`config.mk`:
```
export PLATFORM = asap7
export DESIGN_NAME = uart_rx_8n1
export DESIGN_NICKNAME = d
export VERILOG_FILES = /design/src/rtl/uart_rx_8n1.sv
export SDC_FILE = /design/constraint.sdc
export NUM_CORES = 1
export LEC_CHECK = 0
export ABC_AREA = 1
export BUFFER_PORTS_ARGS = -buffer_cell BUFx3_ASAP7_75t_R
export CAP_MARGIN = 20
export CORE_MARGIN = 1.5
export CORE_UTILIZATION = 45
export CORNER = TC
export DETAILED_ROUTE_END_ITERATION = 6
export SYNTH_ARGS = -nofsm -noshare
export SYNTH_HDL_FRONTEND = slang
export SYNTH_SLANG_ARGS = --single-unit
```
`constraint.sdc`:
```
# times in ps, capacitances in fF
create_clock -name clk -period 530 [get_ports clk]
set_input_delay 53 -clock clk [delete_from_list [all_inputs] [get_ports clk]]
set_output_delay 53 -clock clk [all_outputs]
set_load 1 [all_outputs]
```
`src/rtl/uart_rx_8n1.sv`:
```
// 8N1 UART receiver: oversampled start detection, LSB-first data capture, stop check.
// Optional `define UART_RX_MAJORITY_EN: 2-of-3 vote over the last three ticks for every bit decision.
module uart_rx_8n1 #(
    parameter int OVERSAMPLE = 16,
    parameter int CNT_W      = 4
) (
    input  logic       clk,
    input  logic       rst,
    input  logic       en,
    input  logic       rx,
    output logic [7:0] rxbyte,
    output logic       rxdone,
    output logic       rxerr,
    output logic       busy
);

    typedef enum logic [2:0] {
        IDLE,
        START,
        DATA,
        STOP,
        WAITHI
    } state_e;

    localparam logic [CNT_W-1:0] HALF_TC = CNT_W'(OVERSAMPLE / 2 - 1);
    localparam logic [CNT_W-1:0] FULL_TC = CNT_W'(OVERSAMPLE - 1);

    state_e           state_q, state_d;
    logic [CNT_W-1:0] tick_q, tick_d;
    logic [3:0]       bit_q, bit_d;
    logic [7:0]       shreg_q, shreg_d;
    logic [7:0]       rxbyte_q, rxbyte_d;
    logic             rxdone_q, rxdone_d;
    logic             rxerr_q, rxerr_d;
    logic [1:0]       sync_q;
    logic             rx_s;
    logic             bit_val;

    // Two-flop synchronizer runs every clk; reset to the idle line level.
    always_ff @(posedge clk or posedge rst) begin
        if (rst) begin
            sync_q <= 2'b11;
        end else begin
            sync_q <= {sync_q[0], rx};
        end
    end

    assign rx_s = sync_q[1];

`ifdef UART_RX_MAJORITY_EN
    // Samples from the two previous ticks; the live rx_s is the third vote.
    logic [1:0] hist_q;

    always_ff @(posedge clk or posedge rst) begin
        if (rst) begin
            hist_q <= 2'b11;
        end else if (en) begin
            hist_q <= {hist_q[0], rx_s};
        end
    end

    assign bit_val = (hist_q[1] & hist_q[0]) | (hist_q[1] & rx_s) | (hist_q[0] & rx_s);
`else
    assign bit_val = rx_s;
`endif

    always_ff @(posedge clk or posedge rst) begin
        if (rst) begin
            state_q  <= IDLE;
            tick_q   <= '0;
            bit_q    <= '0;
            shreg_q  <= '0;
            rxbyte_q <= '0;
            rxdone_q <= 1'b0;
            rxerr_q  <= 1'b0;
        end else begin
            // NOTE: non-blocking so every register samples the pre-edge values.
            state_q  <= state_d;
            tick_q   <= tick_d;
            bit_q    <= bit_d;
            shreg_q  <= shreg_d;
            rxbyte_q <= rxbyte_d;
            rxdone_q <= rxdone_d;
            rxerr_q  <= rxerr_d;
        end
    end

    always_comb begin
        // NOTE: every output gets a default first, so no path infers a latch.
        state_d  = state_q;
        tick_d   = tick_q;
        bit_d    = bit_q;
        shreg_d  = shreg_q;
        rxbyte_d = rxbyte_q;
        rxdone_d = 1'b0;
        rxerr_d  = 1'b0;

        if (en) begin
            unique case (state_q)
                IDLE: begin
                    if (!rx_s) begin
                        state_d = START;
                        tick_d  = '0;
                    end
                end
                START: begin
                    if (tick_q == HALF_TC) begin
                        tick_d = '0;
                        if (!bit_val) begin
                            state_d = DATA;
                            bit_d   = '0;
                        end else begin
                            state_d = IDLE;
                        end
                    end else begin
                        tick_d = tick_q + 1'b1;
                    end
                end
                DATA: begin
                    if (tick_q == FULL_TC) begin
                        shreg_d = {bit_val, shreg_q[7:1]};
                        bit_d   = bit_q + 4'd1;
                        tick_d  = '0;
                        if (bit_q == 4'd7) begin
                            state_d = STOP;
                        end
                    end else begin
                        tick_d = tick_q + 1'b1;
                    end
                end
                STOP: begin
                    // Decision is mid-stop-bit, so a following start edge is not missed.
                    if (tick_q == FULL_TC) begin
                        tick_d = '0;
                        if (bit_val) begin
                            rxbyte_d = shreg_q;
                            rxdone_d = 1'b1;
                            state_d  = IDLE;
                        end else begin
                            rxerr_d = 1'b1;
                            state_d = WAITHI;
                        end
                    end else begin
                        tick_d = tick_q + 1'b1;
                    end
                end
                WAITHI: begin
                    if (rx_s) begin
                        state_d = IDLE;
                    end
                end
                default: begin
                    state_d = IDLE;
                    tick_d  = '0;
                end
            endcase
        end
    end

    assign rxbyte = rxbyte_q;
    assign rxdone = rxdone_q;
    assign rxerr  = rxerr_q;
    assign busy   = (state_q != IDLE);

endmodule
```
==> reports/qor_table.md, run 1 <==
| Item | This run |
|:---|:---|
| Maximum clock insertion buffer count | 2 |
| M3 global-route usage | 0.09833 |
| Placer congestion estimate | 0.5368 |
| Primary FF master, synth | DFFASRHQNx1_ASAP7_75t_R |
| IO buf count | 14 |
| Register area share after synthesis | 0.4598 |
| Total number of placement rows | 27 |
| Iter 0 DRT Violations | 20 |
| H-tree levels | 2 |
| Antenna fix cells | 0 |
| Critical path type | reg2reg |
| Critical path launch point type | flop |
| Starting utilization of the core area | 0.4671 |
| Clock period minus final worst setup slack | 332.5 ps |
| Leading cell types in the layout, fill and taps excluded | INVx1_ASAP7_75t_R, DFFASRHQNx1_ASAP7_75t_R, TIEHIx1_ASAP7_75t_R, OAI21x1_ASAP7_75t_R, NAND2x1_ASAP7_75t_R |
| Number of distinct library cells after synthesis | 25 |
| Maximum number of pins on one net before global-route repair | 32 |
| M4 Usage GRT | 0.01851 |
| Post-Route Hold Slack | 16.18 ps |
| Post-synthesis to final-layout area growth | 16.26% |
| Relative contribution of the clock network to total power | 0.216 |
| Result of the run | completed |
| Reported net switching power | 0.08843 mW |
| Final wirelength | 389 microns |
| Sw Ratio | 0.4363 |
| Final Hold Fails | 0 |
| Number of global-route vias before repair | 1564 |
| DP Area | 28.93 sq um |
| Internal power contribution | 0.1142 mW |
| Number of flip-flops and latches in the synthesized netlist | 31 |
| Adder-cell area share of the yosys netlist | 0 |
| Total instance count after detailed placement | 277 |
| Setup TNS after final layout | 0 ps |
| Setup repair after global routing missed its margin | false |
| Wire length of the first global-routing pass | 682 microns |
| Class of the worst hold path | in2reg |
| Final std cells w/o fill | 286 |
| Number of fillers in the final layout | 309 |
| Clock tree from TritonCTS | built |
| Reg power frac | 0.384 |
| M2 GRT Util | 0.09756 |
| Final global-route overflow total | 0 |
| Count of pins over their slew limit | 0 |
| Peak Freq | 3008 MHz |
| Worst Slack Setup Final | 197.5 ps |
| HPWL Detailed | 298.9 microns |
| Warning count from the yosys run | 1 |
| Most common library cell in the layout ignoring fill and taps | INVx1_ASAP7_75t_R |
| Share of the synthesized area in compound gates (AO/OA/AOI/OAI) | 0.1940 |
| Ratio of routed vias to standard cells | 5.371 |
| Mean instance size in the synthesized netlist | 0.1374 sq um |
| Tot Pwr | 0.2027 mW |
| Power density of the placed cells | 6822 nW/um^2 |
| Req. time, crit path | 559 ps |
| Floorplan core area | 54.72 sq um |
| Die area | 111.0 sq um |
| Die Y | 10.54 microns |
| Normalized max-slew margin | 0.4546 |
| CTS buffer count | 5 |
| Clk pin slew, worst setup/hold paths | 29 ps |
| Top-level I/O count | 15 |
| CTS resizes | 0 |
| CP arrival | 362 ps |
| Fraction of layout cells with a size suffix above 1 | 0.1724 |
| Routing layer with the top usage in global route | M3 |
| Dpl ws | 202.3 ps |
| Tcrit/Tclk final | 0.6273 |
| Async set or reset register ratio after synthesis | 1.000 |
| Simple-gate share of the synthesized area | 0.2413 |
| Clock network latency to the later pin of the worst-skew pair | 49 ps |
| Finished Cell Area | 29.71 sq um |
| Global router's overall resource usage | 0.04670 |
| Setup clock skew after layout | 3.968 ps |
| Combinational family with the most area after synthesis | simple AND/OR/NAND/NOR gates |
| Gate power share | 0.399 |
| Clock root buffer | BUFx2_ASAP7_75t_R |
| Mapped Cells | 186 |
| Crit path capture type | flop |
| Worst VDD drop | 1.128 mV |
| Parity-gate share of the synthesized area counting xor and xnor cells | 0.006275 |
| Number of endpoints failing setup at the final stage | 0 |
| Slew at the pin closest to its max-slew limit | 174.5 ps |
| Average detailed-routed wire length per instance | 1.360 microns |
| # nets final | 235 |
| Footprint of the multi-input gates | 11.28 sq um |
| CP Max Fanout | 17 |
| Fraction of the core area covered by cells at the end of the flow | 0.5430 |
| Netlist area before placement | 25.56 sq um |
| Leakage power of the design | 21.65 nW |
| Width of the die | 10.54 microns |
| First-pass detailed-route iteration total | 3 |
| Number of nets with antenna violations after detailed routing | 0 |
| Detailed-route DRC error count | 0 |
| Sequential Area | 11.75 sq um |
| Via count of the routed design | 1536 |
| Sinks on the clock net | 31 |
| Number of max-capacitance violations reported | 0 |
routing by layer:
metal  routed length (microns)  up-vias
M7                           0        -
M6                           0        0
M5                           9        0
M4                          21       11
M3                         201       45
M2                         157      850
M1                           -      630
final timing paths:
kind	start	end	slack, ps	cells after the start
worst max register to register	state_q[2]$_DFFE_PP0P_	rxbyte[0]$_DFFE_PP0P_	198	5
worst min-delay path	rx	sync_q[0]$_DFF_PP1_	16	2
min in group asynchronous	rst	tick_q[1]$_DFFE_PP0P_	33	3
max in group asynchronous	rst	sync_q[0]$_DFF_PP1_	443	3
worst max-delay path	state_q[2]$_DFFE_PP0P_	rxbyte[0]$_DFFE_PP0P_	198	5
worst min register to register	sync_q[0]$_DFF_PP1_	sync_q[1]$_DFF_PP1_	44	1
cells in the mapped netlist (3+ instances only):
master / n / share of area
AND2x2_ASAP7_75t_R: 3 / 0.010
AND3x1_ASAP7_75t_R: 3 / 0.010
AO21x1_ASAP7_75t_R: 13 / 0.044
AOI21x1_ASAP7_75t_R: 3 / 0.014
BUFx3_ASAP7_75t_R: 4 / 0.014
DFFASRHQNx1_ASAP7_75t_R: 31 / 0.46
INVx1_ASAP7_75t_R: 35 / 0.060
NAND2x1_ASAP7_75t_R: 21 / 0.072
NAND2x2_ASAP7_75t_R: 3 / 0.017
NAND3x1_ASAP7_75t_R: 5 / 0.031
NOR2x1_ASAP7_75t_R: 20 / 0.068
OA21x2_ASAP7_75t_R: 4 / 0.016
OAI21x1_ASAP7_75t_R: 25 / 0.11
area by class of cell:
type,count,share of cell area
flip-flops and latches,31,0.3955
multi-input cells,109,0.3798
inverters,37,0.05545
well taps,54,0.05299
repair buffers,16,0.04661
tie cells,31,0.04563
clock buffers,8,0.02404
power groups by stage:
stage | clock [mW] | sequential [mW] | combinational [mW]
floorplan | 0 | 0.0722 | 0.0829
global placement | 0 | 0.0795 | 0.0803
detailed placement | 0 | 0.0799 | 0.0808
CTS | 0.0450 | 0.0780 | 0.0813
global route | 0.0471 | 0.0787 | 0.0852
finish | 0.0438 | 0.0779 | 0.0809
sequential cells by signal, indices dropped and copies added, names as in the netlist:
register and cells:
sync_q 2, bit_q 4, rxbyte 8, tick_q 4, rxerr 1, shreg_q 8
rxdone 1, state_q 3
logic make-up after synthesis:
family	after synthesis
flip-flops	31
XOR/XNOR	1
AO/OA/AOI/OAI	46
AND/OR/NAND/NOR	62
buffers and inverters	45
other	1
critical path, cell delays in order (launching register included):
cell and delay [ps]:
DFFASRHQNx1_ASAP7_75t_R 96, INVx2_ASAP7_75t_R 33, NOR3x1_ASAP7_75t_R 22, AND4x1_ASAP7_75t_R 105, NOR2x1_ASAP7_75t_R 34, AOI21x1_ASAP7_75t_R 18
repair_timing:
| item | CTS | global route |
|---|---|---|
| endpoints found under the hold margin | 1 | 0 |
| setup buffers | 0 | 0 |
| hold buffers | 1 | 0 |
Power figures use the tool's default switching activity.
==> run 2: changes to the inputs <==
PLACE_DENSITY = 0.67   (was unset)
clock period = 280 ps   (was 530 ps; I/O delays follow)
==> run 2 against run 1 <==
Via count is 2.2% higher. Sequential share of layout area is 1.1 points lower. Sequential power is 84% higher. Utilization is 1.6 points higher. Worst setup slack worse by 180 ps. Highest routed layer unchanged. Critical path depth is 2 higher. Clock-buffer cell count stayed put. Clock skew is 0.94 ps higher. Combinational power is 110% higher.
==> reports/qor_table.md, run 2 (same netlist as run 1, synthesis figures left out) <==
| Item | This run | Delta |
|:---|:---|:---|
| Slew at the pin closest to its max-slew limit | 102.9 ps | -71.67 ps |
| Total instance count after detailed placement | 284 | +2.5% |
| Number of cells traversed by the worst register-to-register path | 7 | +2 |
| Final Hold Fails | 0 | unchanged |
| Antenna fix cells | 0 | unchanged |
| Start point of the worst hold path | rx |  |
| Starting utilization of the core area | 0.4671 | unchanged |
| CTS buffer count | 5 | unchanged |
| Number of fillers in the final layout | 317 | +2.6% |
| CTS resizes | 0 | unchanged |
| Cells on Worst Hold Path | 3 | +1 |
| Footprint of the multi-input gates | 11.28 sq um | unchanged |
| Count of pins over their slew limit | 0 | unchanged |
| Crit path capture type | flop |  |
| Total length of routed M4 wires | 21 microns | unchanged |
| Post-synthesis to final-layout area growth | 19.74% |  |
| Global router's overall resource usage | 0.04633 | -0.0003710 |
| Gate power share | 0.431 | +0.032 |
| Sw Ratio | 0.4259 | -0.01040 |
| Total number of placement rows | 27 | unchanged |
| Power density of the placed cells | 13030 nW/um^2 | +91% |
| M3 wire length | 195 microns | -3.0% |
| Final wirelength | 384 microns | -1.3% |
| Setup TNS after final layout | 0 ps | unchanged |
| First-pass detailed-route iteration total | 2 | -1 |
| Detailed-route DRC error count | 0 | unchanged |
| Sequential Area | 11.75 sq um | unchanged |
| Via count of the routed design | 1570 | +2.2% |
| Worst Slack Setup Final | 16.46 ps | -181.1 ps |
| CP arrival | 295 ps | -66 ps |
| Reported net switching power | 0.1698 mW | +92% |
| Critical path launch point type | flop |  |
| Worst VDD drop | 2.466 mV | +120% |
| Peak Freq | 3794 MHz | +26% |
| Post-Route Hold Slack | 7.197 ps | -8.988 ps |
| Setup clock skew after layout | 4.911 ps | +0.9429 ps |
| Ratio of routed vias to standard cells | 5.304 | -1.2% |
| Result of the run | completed |  |
| Die Y | 10.54 microns | unchanged |
| Leakage power of the design | 23.13 nW | +6.8% |
| Iter 0 DRT Violations | 23 | +15% |
| Placer congestion estimate | 0.5098 | -5.0% |
| Number of nets with antenna violations after detailed routing | 0 | unchanged |
| Post-CTS setup-driven buffer insertion count | 0 | unchanged |
| Sinks on the clock net | 31 | unchanged |
| Clock root buffer | BUFx2_ASAP7_75t_R |  |
| Leading cell types in the layout, fill and taps excluded | INVx1_ASAP7_75t_R, DFFASRHQNx1_ASAP7_75t_R, TIEHIx1_ASAP7_75t_R, OAI21x1_ASAP7_75t_R |  |
| Tcrit/Tclk final | 0.9412 | +0.3139 |
| Internal power contribution | 0.2288 mW | +100% |
| # nets final | 245 | +4.3% |
| Clock network latency to the later pin of the worst-skew pair | 50 ps | about the same |
| R2R Path End | rxbyte[0]$_DFFE_PP0P_ |  |
| Width of the die | 10.54 microns | unchanged |
| Final global-route overflow total | 0 | unchanged |
| DP Area | 29.60 sq um | +2.3% |
| Number of endpoints failing setup at the final stage | 0 | unchanged |
| Top-level I/O count | 15 | unchanged |
| Most common library cell in the layout ignoring fill and taps | INVx1_ASAP7_75t_R |  |
| Dpl ws | 20.35 ps | -182.0 ps |
| Floorplan core area | 54.72 sq um | unchanged |
| Reg power frac | 0.359 | -0.025 |
| Clk pin slew, worst setup/hold paths | 30 ps | about the same |
| Uppermost layer routed | M5 |  |
| Maximum clock insertion buffer count | 2 | unchanged |
| Finished Cell Area | 30.60 sq um | +3.0% |
| Normalized max-slew margin | 0.6785 | +0.2240 |
| Startpoint of the worst-slack reg-to-reg timing path | tick_q[0]$_DFFE_PP0P_ |  |
| Clock period minus final worst setup slack | 263.5 ps | -68.93 ps |
| Average detailed-routed wire length per instance | 1.297 microns | -4.6% |
| Req. time, crit path | 312 ps | -248 ps |
| Maximum number of pins on one net before global-route repair | 22 | -31% |
| Setup repair after global routing missed its margin | false |  |
| Critical path type | reg2reg |  |
| HPWL Detailed | 303.9 microns | +1.7% |
| Number of global-route vias before repair | 1552 | -0.77% |
| Length of routed wiring on M2 | 155 microns | -1.3% |
| Endpoint, Worst Hold | sync_q[0]$_DFF_PP1_ |  |
| Class of the worst hold path | in2reg |  |
| Die area | 111.0 sq um | unchanged |
| Reg-to-reg setup timing slack | 16 ps | -181 ps |
| H-tree levels | 2 | unchanged |
| Fraction of layout cells with a size suffix above 1 | 0.2066 | +0.03420 |
| Number of max-capacitance violations reported | 0 | unchanged |
| IO buf count | 14 | unchanged |
| Final std cells w/o fill | 296 | +3.5% |
| Wire length of the first global-routing pass | 675 microns | -1.0% |
| Relative contribution of the clock network to total power | 0.210 | -0.006 |
| CP Max Fanout | 17 | unchanged |
| Clock tree from TritonCTS | built |  |
[run 2: metrics by stage]
stage / util / total power, mW
after floorplan: - / 0.2936
after global placement: 0.5409 / 0.3180
final: 0.5593 / 0.3986
after CTS: 0.5593 / 0.4012
after detailed placement: 0.5409 / 0.3179
after global routing: 0.5593 / 0.4132
[run 2: layout make-up]
cell class,instances,share of cell area
flip-flops and latches,31,0.3840
repair buffers,26,0.07432
inverters,37,0.05384
well taps,54,0.05145
tie cells,31,0.04431
clock buffers,8,0.02334
multi-input cells,109,0.3687
[run 2: critical path: stages (launching register included)]
cell and delay (ps):
DFFASRHQNx1_ASAP7_75t_R 83, NOR2x2_ASAP7_75t_R 27, NAND2x2_ASAP7_75t_R 18, INVx1_ASAP7_75t_R 19, AND4x1_ASAP7_75t_R 34, BUFx6f_ASAP7_75t_R 28, NOR2x1_ASAP7_75t_R 17, AOI21x1_ASAP7_75t_R 13
[run 2: power groups by stage]
stage	Sequential [mW]	Combinational [mW]	Clock (mW)
4_1_cts	0.143	0.172	0.0854
3_5_place_dp	0.147	0.171	0
2_1_floorplan	0.137	0.157	0
5_1_grt	0.144	0.180	0.0886
6_report	0.143	0.172	0.0837
3_3_place_gp	0.147	0.171	0
[run 2: per-layer routing]
| layer | track usage | vias up |
|---|---|---|
| M3 | 0.09639 | 50 |
| M7 | 0 | - |
| M4 | 0.01415 | 12 |
| M5 | 0.01801 | 0 |
| M6 | 0 | 0 |
| M1 | - | 650 |
| M2 | 0.09637 | 858 |
[run 2: what timing repair did]
action	in CTS	in global routing
hold buffers	4	0
endpoints found under the hold margin	10	0
endpoints found under the setup margin	0	0
[run 2: how the worst max path moves through the flow]
| stage | start | slack, ps | cells after the start | to |
|---|---|---|---|---|
| 2_1_floorplan | tick_q[0]$_DFFE_PP0P_ | 12 | 8 | rxbyte[1]$_DFFE_PP0P_ |
| 3_3_place_gp | tick_q[0]$_DFFE_PP0P_ | 23 | 7 | rxbyte[0]$_DFFE_PP0P_ |
| 3_5_place_dp | tick_q[0]$_DFFE_PP0P_ | 20 | 7 | rxbyte[0]$_DFFE_PP0P_ |
| 4_1_cts | tick_q[0]$_DFFE_PP0P_ | 18 | 7 | rxbyte[0]$_DFFE_PP0P_ |
| 5_1_grt | tick_q[0]$_DFFE_PP0P_ | 13 | 7 | rxbyte[0]$_DFFE_PP0P_ |
| 6_report | tick_q[0]$_DFFE_PP0P_ | 16 | 7 | rxbyte[0]$_DFFE_PP0P_ |
==> run 3: changes to the inputs <==
CORE_UTILIZATION = 54   (was 45)
PLACE_DENSITY = 0.77   (was 0.67)
==> run 3 against run 2 <==
Worst setup slack improved by 0.89 ps. Final cell count is 0.68% lower. Critical path type unchanged. Largest cell class unchanged. Register-to-register slack about the same. Critical endpoint is now bit_q[2]$_DFFE_PP0P_. Die area shrank 12%.
==> reports/qor_table.md, run 3 (same netlist as run 1, synthesis figures left out) <==
| Item | This run | Delta |
|:---|:---|:---|
| Top-level I/O count | 15 | unchanged |
| Setup TNS after final layout | 0 ps | unchanged |
| Die area | 97.59 sq um | -12% |
| Class of the worst hold path | in2reg |  |
| Critical path launch point type | flop |  |
| Setup clock skew after layout | 4.671 ps | -0.2405 ps |
| Count of pins over their slew limit | 0 | unchanged |
| Number of endpoints failing setup at the final stage | 0 | unchanged |
| CP Max Fanout | 5 | -12 |
| CTS buffer count | 5 | unchanged |
| Leading cell types in the layout, fill and taps excluded | INVx1_ASAP7_75t_R, DFFASRHQNx1_ASAP7_75t_R, TIEHIx1_ASAP7_75t_R, OAI21x1_ASAP7_75t_R, BUFx3_ASAP7_75t_R |  |
| Tcrit/Tclk final | 0.9380 | -0.003171 |
| Result of the run | completed |  |
| Wire length of the first global-routing pass | 669 microns | -0.89% |
| Global router's overall resource usage | 0.05260 | +0.006264 |
| Crit path capture type | flop |  |
| Worst Slack Setup Final | 17.35 ps | +0.8878 ps |
| Maximum number of pins on one net before global-route repair | 21 | -4.5% |
| Normalized max-slew margin | 0.6886 | +0.01004 |
| Final global-route overflow total | 0 | unchanged |
| Clock tree from TritonCTS | built |  |
| Critical path type | reg2reg |  |
| Maximum clock insertion buffer count | 2 | unchanged |
| Leakage power of the design | 23.67 nW | +2.3% |
| Clock period minus final worst setup slack | 262.7 ps | -0.8878 ps |
| CTS resizes | 0 | unchanged |
| H-tree levels | 2 | unchanged |
| CP max stage cell | DFFASRHQNx1_ASAP7_75t_R |  |
| Ratio of routed vias to standard cells | 5.378 | +1.4% |
| Number of global-route vias before repair | 1545 | -0.45% |
| Most common library cell in the layout ignoring fill and taps | INVx1_ASAP7_75t_R |  |
| Slew at the pin closest to its max-slew limit | 99.66 ps | -3.211 ps |
| Setup repair after global routing missed its margin | false |  |
| Average detailed-routed wire length per instance | 1.272 microns | -1.9% |
| Via count of the routed design | 1581 | +0.70% |
| Post-CTS setup-driven buffer insertion count | 0 | unchanged |
| Iter 0 DRT Violations | 46 | +100% |
| Power density of the placed cells | 13210 nW/um^2 | +1.4% |
| Finished Cell Area | 30.82 sq um | +0.71% |
| Die Y | 9.879 microns | -6.2% |
| Final Hold Fails | 0 | unchanged |
| IO buf count | 14 | unchanged |
| Number of nets with antenna violations after detailed routing | 0 | unchanged |
| DP Area | 29.71 sq um | +0.39% |
| Req. time, crit path | 312 ps | about the same |
| Final wirelength | 374 microns | -2.6% |
| Clk pin slew, worst setup/hold paths | 30 ps | about the same |
| Sinks on the clock net | 31 | unchanged |
| Most used cell along the critical path | OAI21x1_ASAP7_75t_R |  |
| Post-synthesis to final-layout area growth | 20.59% |  |
| CP cell instances | INVx1 -> NAND3x1 -> NOR2x1 -> OAI21x1 -> OR2x2 -> OAI21x1 |  |
| Width of the die | 9.879 microns | -6.2% |
| Final std cells w/o fill | 294 | -0.68% |
| Number of fillers in the final layout | 265 | -16% |
| Worst VDD drop | 2.248 mV | -8.8% |
| Total instance count after detailed placement | 282 | -0.70% |
| Floorplan core area | 46.29 sq um | -15% |
| Peak Freq | 3807 MHz | +0.34% |
| Tot Pwr | 0.4073 mW | +2.2% |
| Clock root buffer | BUFx2_ASAP7_75t_R |  |
| Placer congestion estimate | 0.5031 | -1.3% |
| # nets final | 247 | +0.82% |
| Delay of the slowest cell on the worst path | 87 ps | +5 ps |
| Detailed-route DRC error count | 0 | unchanged |
| HPWL Detailed | 302.5 microns | -0.46% |
| Antenna fix cells | 0 | unchanged |
| CP arrival | 295 ps | about the same |
| Fraction of layout cells with a size suffix above 1 | 0.2131 | +0.006503 |
| Dpl ws | 19.75 ps | -0.6066 ps |
| Total number of placement rows | 25 | -7.4% |
| Starting utilization of the core area | 0.5521 | +0.08504 |
| Clock network latency to the later pin of the worst-skew pair | 50 ps | about the same |
| Number of max-capacitance violations reported | 0 | unchanged |
| First-pass detailed-route iteration total | 2 | unchanged |
==> run 3: what timing repair did <==
item	4_1_cts	5_1_grt
endpoints found under the setup margin	0	0
hold buffers	4	0
endpoints found under the hold margin	13	0
==> run 3: critical path, delay by kind of cell, from the launching register on <==
| family | cells | cell delay, ps |
|---|---|---|
| buf+inv | 1 | 35 |
| compound gates | 2 | 39 |
| simple gates | 3 | 81 |
| flops | 1 | 87 |
==> run 3: area by class of cell <==
class,count,area [sq um],share of cell area
Tie cell,31,1.356,0.04399
Inverter,37,1.648,0.05345
Clock buffer,7,0.7436,0.02412
Clock inverter,1,0.07290,0.002365
Sequential cell,31,11.75,0.3813
Timing Repair Buffer,28,2.508,0.08136
Multi-Input combinational cell,109,11.28,0.3661
Tap cell,50,1.458,0.04730
==> run 3: metal layers <==
metal / track usage / part of all wire / wire [microns] / vias to the layer above
M1: - / - / - / 654
M2: 0.1146 / 0.40 / 149 / 861
M3: 0.1077 / 0.52 / 194 / 55
M4: 0.01808 / 0.059 / 22 / 11
M5: 0.01447 / 0.021 / 8 / 0
M6: 0 / 0 / 0 / 0
M7: 0 / 0 / 0 / -
==> run 3: power by group <==
group          leakage, nW  internal [mW]  switching, mW
clock network        0.964         0.0463         0.0441
registers             5.58          0.121         0.0214
logic                 17.1         0.0700          0.105
==> run 3: path summary, 6_finish.rpt <==
check / slack (ps) / endpoint / cells after the start / from
worst min register to register: 48 / sync_q[1]$_DFF_PP1_ / 1 / sync_q[0]$_DFF_PP1_
worst min-delay path: 6 / sync_q[0]$_DFF_PP1_ / 3 / rx
worst max-delay path: 17 / bit_q[2]$_DFFE_PP0P_ / 6 / state_q[0]$_DFFE_PP0P_
worst max register to register: 17 / bit_q[2]$_DFFE_PP0P_ / 6 / state_q[0]$_DFFE_PP0P_
max in group asynchronous: 183 / sync_q[0]$_DFF_PP1_ / 4 / rst
min in group asynchronous: 10 / rxbyte[2]$_DFFE_PP0P_ / 3 / rst
==> run 3: stage by stage <==
step | utilization | hold slack (ps)
2_1_floorplan | - | 17.62
3_3_place_gp | 0.6419 | 32.06
3_5_place_dp | 0.6419 | 32.28
4_1_cts | 0.6658 | 4.527
5_1_grt | 0.6658 | 2.378
6_report | 0.6658 | 5.723
